## src/rtl/pipe_stage_reg.sv

```systemverilog
// Generic pipeline stage register with valid/ready handshake, flush-to-bubble,
// optional 2-entry skid buffer and saturating stall/bubble counters.
module pipe_stage_reg #(
    parameter int unsigned CTRL_W = 16,
    parameter int unsigned DATA_W = 192,
    parameter int unsigned SKID   = 1,
    parameter int unsigned CNT_W  = 32
) (
    input  logic              clk,
    input  logic              rst,
    input  logic              in_valid,
    output logic              in_ready,
    input  logic [CTRL_W-1:0] in_ctrl,
    input  logic [DATA_W-1:0] in_data,
    output logic              out_valid,
    input  logic              out_ready,
    output logic [CTRL_W-1:0] out_ctrl,
    output logic [DATA_W-1:0] out_data,
    input  logic              flush,
    input  logic              clr_cnt,
    output logic [CNT_W-1:0]  stall_cnt,
    output logic [CNT_W-1:0]  bubble_cnt
);

    logic              m_valid;
    logic [CTRL_W-1:0] m_ctrl;
    logic [DATA_W-1:0] m_data;
    logic              in_fire;

    assign in_fire   = in_valid & in_ready;
    assign out_valid = m_valid;
    assign out_ctrl  = m_valid ? m_ctrl : '0;
    assign out_data  = m_data;

    generate
        if (SKID != 0) begin : g_skid
            logic              s_valid;
            logic [CTRL_W-1:0] s_ctrl;
            logic [DATA_W-1:0] s_data;

            // in_ready comes straight from a flop: no out_ready -> in_ready path.
            assign in_ready = ~s_valid;

            always_ff @(posedge clk or negedge rst) begin
                if (!rst) begin
                    m_valid <= 1'b0;
                    m_ctrl  <= '0;
                    m_data  <= '0;
                    s_valid <= 1'b0;
                    s_ctrl  <= '0;
                    s_data  <= '0;
                end else if (flush) begin
                    m_valid <= 1'b0;
                    m_ctrl  <= '0;
                    s_valid <= 1'b0;
                    s_ctrl  <= '0;
                end else if (!m_valid || out_ready) begin
                    if (s_valid) begin
                        m_valid <= 1'b1;
                        m_ctrl  <= s_ctrl;
                        m_data  <= s_data;
                        s_valid <= in_fire;
                        if (in_fire) begin
                            s_ctrl <= in_ctrl;
                            s_data <= in_data;
                        end
                    end else if (in_fire) begin
                        m_valid <= 1'b1;
                        m_ctrl  <= in_ctrl;
                        m_data  <= in_data;
                    end else begin
                        m_valid <= 1'b0;
                    end
                end else if (in_fire) begin
                    s_valid <= 1'b1;
                    s_ctrl  <= in_ctrl;
                    s_data  <= in_data;
                end
            end
        end else begin : g_noskid
            assign in_ready = out_ready | ~m_valid;

            always_ff @(posedge clk or negedge rst) begin
                if (!rst) begin
                    m_valid <= 1'b0;
                    m_ctrl  <= '0;
                    m_data  <= '0;
                end else if (flush) begin
                    m_valid <= 1'b0;
                    m_ctrl  <= '0;
                end else if (in_fire) begin
                    m_valid <= 1'b1;
                    m_ctrl  <= in_ctrl;
                    m_data  <= in_data;
                end else if (out_ready) begin
                    m_valid <= 1'b0;
                end
            end
        end
    endgenerate

    always_ff @(posedge clk or negedge rst) begin
        if (!rst) begin
            stall_cnt  <= '0;
            bubble_cnt <= '0;
        end else if (clr_cnt) begin
            stall_cnt  <= '0;
            bubble_cnt <= '0;
        end else begin
            if (m_valid && !out_ready && stall_cnt != '1)
                stall_cnt <= stall_cnt + CNT_W'(1);
            if (!m_valid && out_ready && bubble_cnt != '1)
                bubble_cnt <= bubble_cnt + CNT_W'(1);
        end
    end

endmodule

```

## config.mk

```make
export PLATFORM = asap7
export DESIGN_NAME = pipe_stage_reg
export DESIGN_NICKNAME = d
export VERILOG_FILES = /design/src/rtl/pipe_stage_reg.sv
export SDC_FILE = /design/constraint.sdc
export NUM_CORES = 1
export LEC_CHECK = 0
export ABC_AREA = 1
export BUFFER_PORTS_ARGS = -buffer_cell BUFx2_ASAP7_75t_R
export CORE_AREA = 1 1 37.2 37.4
export CORNER = BC
export CTS_CLUSTER_DIAMETER = 30
export DETAILED_ROUTE_END_ITERATION = 10
export DIE_AREA = 0 0 38.2 38.4
export HOLD_SLACK_MARGIN = 8.0
export PLACE_DENSITY = 0.56
export SETUP_SLACK_MARGIN = 30.0
export SLEW_MARGIN = 10
export SYNTH_ARGS = -nofsm -noshare
export SYNTH_HDL_FRONTEND = slang
export SYNTH_SLANG_ARGS = --single-unit
```

## constraint.sdc

```tcl
# times in ps, capacitances in fF
create_clock -name clk -period 660 [get_ports clk]
set_input_delay 99 -clock clk [delete_from_list [all_inputs] [get_ports clk]]
set_output_delay 99 -clock clk [all_outputs]
set_load 2 [all_outputs]
```

==> flow_metrics.tcl, run 1 <==
set metrics [dict create \
    dieArea_um2 1470 \
    avgSynthCellArea_um2 0.138 \
    power_switching_mw 0.945 \
    crit_path_frequent_cell "NAND2x2" \
    wirelength_um 9300 \
    clock_skew_ps 7.04 \
    crit_path_cell_trace "INVx2 -> NAND2x2 -> NOR2x1 -> NAND2x2 -> BUFx3 -> OA21x2" \
    finalMaxSlewViolations 0 \
    grt-ovfl-total 0 \
    finalInstanceArea_um2 446 \
    p_leak_nw 201 \
    grt_max_degree 127 \
    ys_async_sr_fraction_pct 100 \
    clk_pin_slew_ps 15 \
    cp-startpoint "out_valid" \
    numPortBuffers 487 \
    max_cap_violations 0 \
    m3_wirelength_um 3960 \
    track_usage_pct 7.37 \
    finalHoldViolCount 0 \
    clk_latency_ps 79 \
    synth_xor_area_share_pct 0.683 \
    synth-seq-cells 482 \
    cts_setup_buffers 0 \
    synth-simple-area-share_pct 24.6 \
    worstPathRequired_ps 720 \
    p_seq_share_pct 45.4 \
    ys.flop_type "DFFASRHQNx1" \
    power.total_mw 2.97 \
    drt_iter0_markers 545 \
    initial_core_util_pct 28.8 \
    relSlewSlack_pct 14.1 \
    layout-drive-gt1-share_pct 23.1 \
    use_m3_pct 13.1 \
    core_um2 1310 \
    endpoint_kind "flop" \
    p_int_mw 2.03 \
    ys_top_cells_by_area "DFFASRHQNx1 (49%), NOR2x1 (13%), AO21x1 (9.4%)" \
    worstSetupPathType "flop to flop" \
    reg2reg_from "out_valid" \
    clock_power_share_pct 29.9 \
    combPwrFrac_pct 24.7 \
    cts_buffers 28 \
    cts_resized 0 \
    synth.most_common_cell "NOR2x1" \
    slowest_delay_ps 102 \
    rows 134 \
    cp_slowest_cell "DFFASRHQNx1" \
    swShare_pct 31.8 \
    synth_fa_ha_area_share_pct 0 \
    nets 3800 \
    clock_sinks 482 \
    drc 0 \
    fillers 6354 \
    ctsHoldBuffers 0 \
    area_delta_synth_final_pct 18.8 \
    timing.final.ws_setup_ps 242 \
    busiest_layer "M2" \
    place_congestion 0.547 \
    status "finished, final reports clean" \
    die_h_um 38.4 \
    grt_use_m4_pct 3.20 \
    io_pins 488 \
    fin_crit_sh_pct 63.3 \
    seq_area_um2 183 \
    die_w_um 38.2 \
    vias 26199 \
    cts_tree "built" \
    power_per_cell_area_nw_per_um2 6660 \
    grt_setup_unrepaired "false" \
    worstPathArrival_ps 478 \
    syn_area_um2 376 \
    synth_compound_gate_area_share_pct 19.0 \
    yosysSeqAreaShare_pct 48.6 \
    grt_util_m2_pct 18.3 \
    wl_m2_um 3880 \
    fmaxAchievable_ghz 2.39 \
    dpl-instance-area_um2 434 \
    grt_pass1_wl_um 13900 \
    synth_warnings 1 \
    tightest_slew_ps 275 \
    yosys.area.top_type "DFFASRHQNx1" \
    crit_path_start_kind "flop" \
    setup_tns_ps 0 \
    dp.cells 3890 \
    vias_per_cell 6.65 \
    postSynthCellCount 2718 \
    h-tree-depth 1 \
    cts_buffer_depth 3 \
    antennaDiodeCount 0 \
    crit_fanout 40 \
    holdCritPathClass "input port to asynchronous set/reset pin" \
    first_global_vias 23267 \
    hpwl_um 6700 \
    multi_input_area_um2 166 \
    wl_m4_um 1050 \
    synth_comb_area_leader "simple AND/OR/NAND/NOR gates" \
    synth_top_area_share_pct 48.6 \
    yosys.cell_types.count 27 \
    root_buffer "BUFx8" \
    final_cells 3941 \
    final-setup-viol-count 0 \
    min_period_ps 418 \
    ant_nets 0 \
    ir_worst_vdd_mv 3.21 \
    wl_per_cell_um 2.36 \
    synth_commonest_cells "NOR2x1 (539), DFFASRHQNx1 (482), AO21x1 (403)" \
    preCtsSetupSlack_ps 248 \
    drt_first_pass_iters 4 \
]
## flip-flops by register name, indices dropped and copies added (netlist names)
signal          count
out_data          192
stall_cnt          32
g_skid.s_valid      1
bubble_cnt         32
g_skid.s_data     192
g_skid.s_ctrl      16
out_valid           1
m_ctrl             16
## cell type report
| cell class | count | area share (%) |
|---|---|---|
| sequential | 482 | 40.9 |
| multi-input combinational | 1747 | 37.3 |
| timing repair buffer | 522 | 8.96 |
| tie | 482 | 4.72 |
| inverter | 323 | 3.18 |
| clock buffer | 40 | 2.39 |
| tap | 336 | 2.19 |
| clock inverter | 9 | 0.346 |
## critical path: cells and delay by family (launching register included)
family	cells	cell delay, ps
flip-flops	1	102
buffers and inverters	2	75
AO/OA/AOI/OAI	1	28
AND/OR/NAND/NOR	3	149
## cells in the final DEF (no fill, tap or decap), drive strengths merged
| cell type | netlist | layout |
|---|---|---|
| INV | 323 | 329 |
| XOR2 | 16 | 16 |
| AO32 | 16 | 16 |
| NOR2 | 543 | 543 |
| OA21 | 204 | 204 |
| AND4 | 1 | 1 |
| AND3 | 2 | 2 |
| AO21 | 403 | 403 |
| DFFASRHQN | 482 | 482 |
| NOR3 | 6 | 6 |
| OR2 | 1 | 1 |
| AO22 | 16 | 16 |
| AOI21 | 27 | 27 |
| AND2 | 23 | 23 |
| OAI21 | 68 | 68 |
| BUF | 165 | 562 |
| NAND2 | 359 | 359 |
| OR4 | 1 | 1 |
| CKINVDC | 0 | 3 |
| TIEHI | 1 | 482 |
| OA211 | 1 | 1 |
| NAND3 | 60 | 60 |
## per-stage QoR
step	utilization [%]	hold WS, ps
floorplan	-	46.3
global placement	33.2	47.0
detailed placement	33.2	47.4
CTS	34.1	19.9
global route	34.2	16.3
finish	34.2	21.2
## power by group through the flow
| stage | logic [mW] | clock network (mW) | registers (mW) |
|---|---|---|---|
| 2_1_floorplan | 0.542 | 0 | 1.35 |
| 3_3_place_gp | 0.730 | 0 | 1.37 |
| 3_5_place_dp | 0.735 | 0 | 1.37 |
| 4_1_cts | 0.737 | 0.910 | 1.35 |
| 5_1_grt | 0.775 | 0.941 | 1.36 |
| 6_report | 0.733 | 0.889 | 1.35 |
## cells by family after synthesis
logic type | Yosys count
compound gates | 735
simple gates | 996
flops | 482
xor+xnor | 16
buf+inv | 488
other cells | 1
## layer usage
| layer | share of wire [%] | up-vias |
|---|---|---|
| M7 | 0 | - |
| M5 | 4.4 | 2 |
| M2 | 42 | 14764 |
| M6 | 0 | 0 |
| M3 | 43 | 1327 |
| M4 | 11 | 314 |
| M1 | - | 9792 |
## final timing paths
check,end,slack [ps],cells past startpoint
min in group clk,g_skid.s_data[143],31,2
min,out_data[49],21,1
max reg2reg,g_skid.s_data[125],242,6
min reg2reg,g_skid.s_ctrl[13],48,2
max,g_skid.s_data[125],242,6
max in group asynchronous,g_skid.s_data[172],443,3
Power figures use the tool's default switching activity.
==> run 2, diff against run 1 <==
==> constraint.sdc (replaced) <==
# times in ps, capacitances in fF
create_clock -name clk -period 424 [get_ports clk]
set_input_delay 63.6 -clock clk [delete_from_list [all_inputs] [get_ports clk]]
set_output_delay 63.6 -clock clk [all_outputs]
set_load 2 [all_outputs]
==> run 2 against run 1 <==
Count of clock-buffer cells in the layout rose by 3. Clock power rose by 55%. Global-route usage rose by 0.28 points. Critical path depth rose by 2. Die area did not move. Fmax rose by 18%. Utilization rose by 2.7 points. Sequential cell count did not move. Cell area rose by 7.8%. Clock skew rose by 7.8 ps. Critical path type unchanged. Largest cell class unchanged.
==> flow_metrics.tcl, run 2 (synthesized netlist as in run 1, its figures left out) <==
set metrics [dict create \
    dieArea_um2 1470 \
    final-setup-viol-count 0 \
    critPathBufInv 1 \
    hpwl_um 6820 \
    die_w_um 38.2 \
    cts_setup_buffers 0 \
    finalInstanceArea_um2 481 \
    crit_path_start_kind "flop" \
    layout-drive-gt1-share_pct 31.9 \
    vias 28453 \
    numPortBuffers 487 \
    seq_area_um2 183 \
    setup_tns_ps 0 \
    relSlewSlack_pct 25.7 \
    root_buffer "BUFx8" \
    nets 4265 \
    clk_pin_slew_ps 14 \
    endpoint_kind "flop" \
    status "finished, final reports clean" \
    fillers 6484 \
    multi_input_area_um2 166 \
    rows 134 \
    grt_setup_unrepaired "false" \
    ctsHoldBuffers 439 \
    finalMaxSlewViolations 0 \
    min_period_ps 353 \
    slowest_delay_ps 61 \
    wirelength_um 9630 \
    grt_pass1_wl_um 14600 \
    cts_buffers 28 \
    cts_tree "built" \
    clock_sinks 482 \
    clock_skew_ps 14.8 \
    clk_latency_ps 87 \
    drc 0 \
    track_usage_pct 7.65 \
    antennaDiodeCount 0 \
    place_congestion 0.555 \
    worstPathRequired_ps 481 \
    finalHoldViolCount 0 \
    dpl-instance-area_um2 435 \
    p_leak_nw 224 \
    die_h_um 38.4 \
    drt_iter0_markers 565 \
    holdCritPathClass "input port to flop" \
    cp_top_family "simple AND/OR/NAND/NOR gates" \
    max_cap_violations 0 \
    tightest_slew_ps 238 \
    drt_first_pass_iters 4 \
    io_pins 488 \
    initial_core_util_pct 28.8 \
    vias_per_cell 6.46 \
    layout_commonest_cell "BUFx2" \
    ant_nets 0 \
    fmaxAchievable_ghz 2.83 \
    cts_resized 0 \
    grt_max_degree 139 \
    cp_slowest_cell "DFFASRHQNx1" \
    cts_buffer_depth 3 \
    grt-ovfl-total 0 \
    wl_per_cell_um 2.19 \
    worstPathArrival_ps 410 \
    core_um2 1310 \
    crit_path_frequent_cell "NAND2x2" \
    power_per_cell_area_nw_per_um2 9890 \
    crit_fanout 14 \
    area_delta_synth_final_pct 28.0 \
    worstSetupPathType "flop to flop" \
    first_global_vias 25410 \
    layout_common_cells "BUFx2 (941), NOR2x1 (539), DFFASRHQNx1 (482), TIEHIx1 (482), AO21x1 (403)" \
    h-tree-depth 1 \
    ir_worst_vdd_mv 4.26 \
    fin_crit_sh_pct 83.2 \
    crit_path_cell_trace "NOR2x2 -> NAND2x2 -> NOR2x1 -> NAND2x2 -> OAI21x1 -> NAND2x2 -> INVx2 -> OAI21x1" \
]
## run 2: changes by cell type in the layout (fill, tap and decap cells not counted), sizes merged
| cell | change |
|---|---|
| BUF | +468 |
| CKINVDC | -1 |
| INV | -1 |
## run 2: layer usage
metal | up-vias | GRT usage (%) | wire length, um
M5 | 6 | 1.67 | 320
M1 | 10723 | - | -
M3 | 1566 | 14.2 | 4300
M7 | - | 0 | 3
M4 | 302 | 2.46 | 1010
M6 | 2 | 0 | 0
M2 | 15854 | 19.4 | 4000
## run 2: worst min-delay path: cells and delay by family
kind | cells | cell delay [ps]
AO/OA/AOI/OAI | 1 | 16
buffers and inverters | 2 | 23
## run 2: final cells by class
type,instances,share of cell area [%]
sequential,482,38.0
multi-input combinational,1747,34.6
timing repair buffer,987,15.6
tie,482,4.38
inverter,323,2.95
clock buffer,43,2.27
tap,336,2.04
clock inverter,7,0.218
## run 2: path summary, 6_finish.rpt
path	start	cells after the start	end	slack (ps)
worst max register to register	stall_cnt[0]	8	stall_cnt[28]	71
worst min-delay path	in_data[5]	3	g_skid.s_data[5]	13
max in group asynchronous	rst	7	out_data[150]	213
worst max-delay path	stall_cnt[0]	8	stall_cnt[28]	71
worst min register to register	g_skid.s_ctrl[2]	2	g_skid.s_ctrl[2]	47
min in group asynchronous	rst	5	out_data[54]	24
## run 2: report_power, final
part	total, mW	switching (mW)	internal, mW
Sequential	2.10	0.266	1.83
Combinational	1.28	0.584	0.699
Clock	1.38	0.643	0.737
Total	4.76	1.49	3.27
## run 2: per-stage QoR
| step | std cells | hold slack [ps] | setup WS [ps] | util [%] | power, mW |
|---|---|---|---|---|---|
| finish | 4407 | 13.0 | 71.2 | 36.8 | 4.76 |
| global route | 4407 | 8.26 | 64.0 | 36.8 | 4.92 |
| CTS | 4393 | 8.01 | 71.7 | 36.7 | 4.80 |
| detailed placement | 3904 | 47.4 | 88.3 | 33.3 | 3.28 |
| global placement | 3904 | 47.0 | 93.8 | 33.3 | 3.27 |
| floorplan | 3199 | 46.3 | 188 | - | 2.94 |
==> run 3, diff against run 2 <==
--- a/config.mk
+++ b/config.mk
@@ -13,7 +13,7 @@
 export DETAILED_ROUTE_END_ITERATION = 10
 export DIE_AREA = 0 0 38.2 38.4
 export HOLD_SLACK_MARGIN = 8.0
-export PLACE_DENSITY = 0.56
+export PLACE_DENSITY = 0.58
 export SETUP_SLACK_MARGIN = 30.0
 export SLEW_MARGIN = 10
 export SYNTH_ARGS = -nofsm -noshare
==> constraint.sdc (replaced) <==
# times in ps, capacitances in fF
create_clock -name clk -period 323 [get_ports clk]
set_input_delay 48.45 -clock clk [delete_from_list [all_inputs] [get_ports clk]]
set_output_delay 48.45 -clock clk [all_outputs]
set_load 2 [all_outputs]
==> run 3 against run 2 <==
Die area stayed put. Via count is 3.9% higher. Routed wire length is 0.65% higher. Count of clock-buffer cells in the layout is 10 lower. Non-clock buffer count is 279 higher. Global-route usage is 0.078 points higher. Utilization is 1.5 points higher. Power is 34% higher. Clock power is 25% higher. Critical path depth is 6 lower. Critical path type is now flop to output pin. Largest cell class unchanged.
==> flow_metrics.tcl, run 3 (synthesized netlist as in run 1, its figures left out) <==
set metrics [dict create \
    dieArea_um2 1470 \
    io_pins 488 \
    rows 134 \
    slowest_delay_ps 45 \
    crit_path_cell_trace "BUFx8 -> BUFx6f" \
    min_period_ps 280 \
    combPwrFrac_pct 29.8 \
    die_w_um 38.2 \
    antennaDiodeCount 0 \
    p_int_mw 4.35 \
    worstPathArrival_ps 232 \
    tightest_slew_ps 277 \
    ir_worst_vdd_mv 4.77 \
    wl_per_cell_um 2.07 \
    swShare_pct 31.8 \
    layout_common_cells "BUFx2 (1,188), NOR2x1 (539), DFFASRHQNx1 (482), TIEHIx1 (482), AO21x1 (403)" \
    vias_per_cell 6.31 \
    cts_tree "built" \
    dp.cells 3932 \
    hpwl_um 6860 \
    power_per_cell_area_nw_per_um2 12800 \
    fin_crit_sh_pct 86.7 \
    wirelength_um 9700 \
    seq_area_um2 183 \
    multi_input_area_um2 166 \
    relSlewSlack_pct 13.6 \
    drc 0 \
    cts_buffer_depth 3 \
    ant_nets 0 \
    finalMaxSlewViolations 0 \
    core_um2 1310 \
    power_switching_mw 2.03 \
    cts_buffers 28 \
    h-tree-depth 1 \
    area_delta_synth_final_pct 33.2 \
    worstPathRequired_ps 275 \
    vias 29556 \
    critPathBufInv 2 \
    final_cells 4685 \
    holdCritPathClass "input port to flop" \
    initial_core_util_pct 28.8 \
    nets 4544 \
    cp_top_family "buffers and inverters" \
    layout_commonest_cell "BUFx2" \
    max_cap_violations 0 \
    drt_iter0_markers 429 \
    cp_slowest_cell "DFFASRHQNx1" \
    final-setup-viol-count 0 \
    root_buffer "BUFx8" \
    crit_path_start_kind "flop" \
    grt_pass1_wl_um 14900 \
    fillers 6455 \
    p_leak_nw 238 \
    clk_latency_ps 78 \
    endpoint_kind "output pin" \
    grt-ovfl-total 0 \
    worstSetupPathType "flop to output pin" \
    finalHoldViolCount 0 \
    clock_power_share_pct 27.2 \
    place_congestion 0.562 \
    first_global_vias 26869 \
    clock_sinks 482 \
    track_usage_pct 7.73 \
    fmaxAchievable_ghz 3.57 \
    grt_max_degree 107 \
    grt_setup_unrepaired "false" \
    numPortBuffers 487 \
    drt_first_pass_iters 4 \
    status "finished, final reports clean" \
    p_seq_share_pct 43.1 \
    clk_pin_slew_ps 15 \
    fin_util_pct 38.3 \
    crit_fanout 84 \
    setup_tns_ps 0 \
    clock_skew_ps 7.79 \
    layout-drive-gt1-share_pct 36.2 \
    die_h_um 38.4 \
]
[run 3: power by group through the flow]
stage	Sequential (mW)	Combinational (mW)	Clock [mW]
3_5_place_dp	2.79	1.52	0
3_3_place_gp	2.79	1.51	0
6_report	2.75	1.90	1.73
4_1_cts	2.75	1.90	1.78
2_1_floorplan	2.76	1.11	0
5_1_grt	2.77	2.00	1.84
[run 3: worst paths after layout]
kind,from,end,slack [ps],depth (start not counted)
max,g_skid.s_valid,in_ready,43,2
min reg2reg,m_ctrl[0],m_ctrl[0],50,2
max reg2reg,g_skid.s_valid,g_skid.s_data[63],50,8
max in group asynchronous,rst,out_data[108],208,5
min in group asynchronous,rst,out_data[55],29,5
min,in_valid,g_skid.s_valid,15,4
[run 3: worst min-delay path: stages]
cell    delay (ps)
BUFx2           12
BUFx2           16
BUFx2           14
OA21x2          16
[run 3: area by class of cell]
cell class              instances  area share (%)
clock inverters                16           0.364
well taps                     336            1.96
inverters                     323            2.83
tie cells                     482            4.21
multi-input cells            1747            33.2
flip-flops and latches        482            36.5
repair buffers               1266            19.0
clock buffers                  33            1.90
[run 3: per-stage QoR]
step	instance area, um^2	hold WS, ps	power (mW)	worst slack, ps
after floorplan	397	31.5	3.86	86.6
after global placement	438	47.1	4.30	61.6
after detailed placement	438	47.4	4.31	60.0
after CTS	500	8.21	6.43	47.7
after global routing	501	8.78	6.61	30.4
final	501	15.2	6.39	42.8
[run 3: routing by layer]
| metal | GRT usage, % | wire [um] | part of all wire (%) |
|---|---|---|---|
| M2 | 19.6 | 4020 | 41 |
| M3 | 15.0 | 4460 | 46 |
| M4 | 1.93 | 943 | 9.7 |
| M5 | 1.37 | 275 | 2.8 |
| M6 | 0 | 0 | 0 |
| M7 | 0 | 0 | 0 |
[run 3: timing repair]
| item | in CTS | in global routing |
|---|---|---|
| setup buffers | 1 | 0 |
| cloned | 0 | 0 |
| endpoints found under the hold margin | 502 | 0 |
| setup endpoints to repair | 1 | 1 |
| hold buffers | 702 | 0 |
| resized for setup | 0 | 4 |
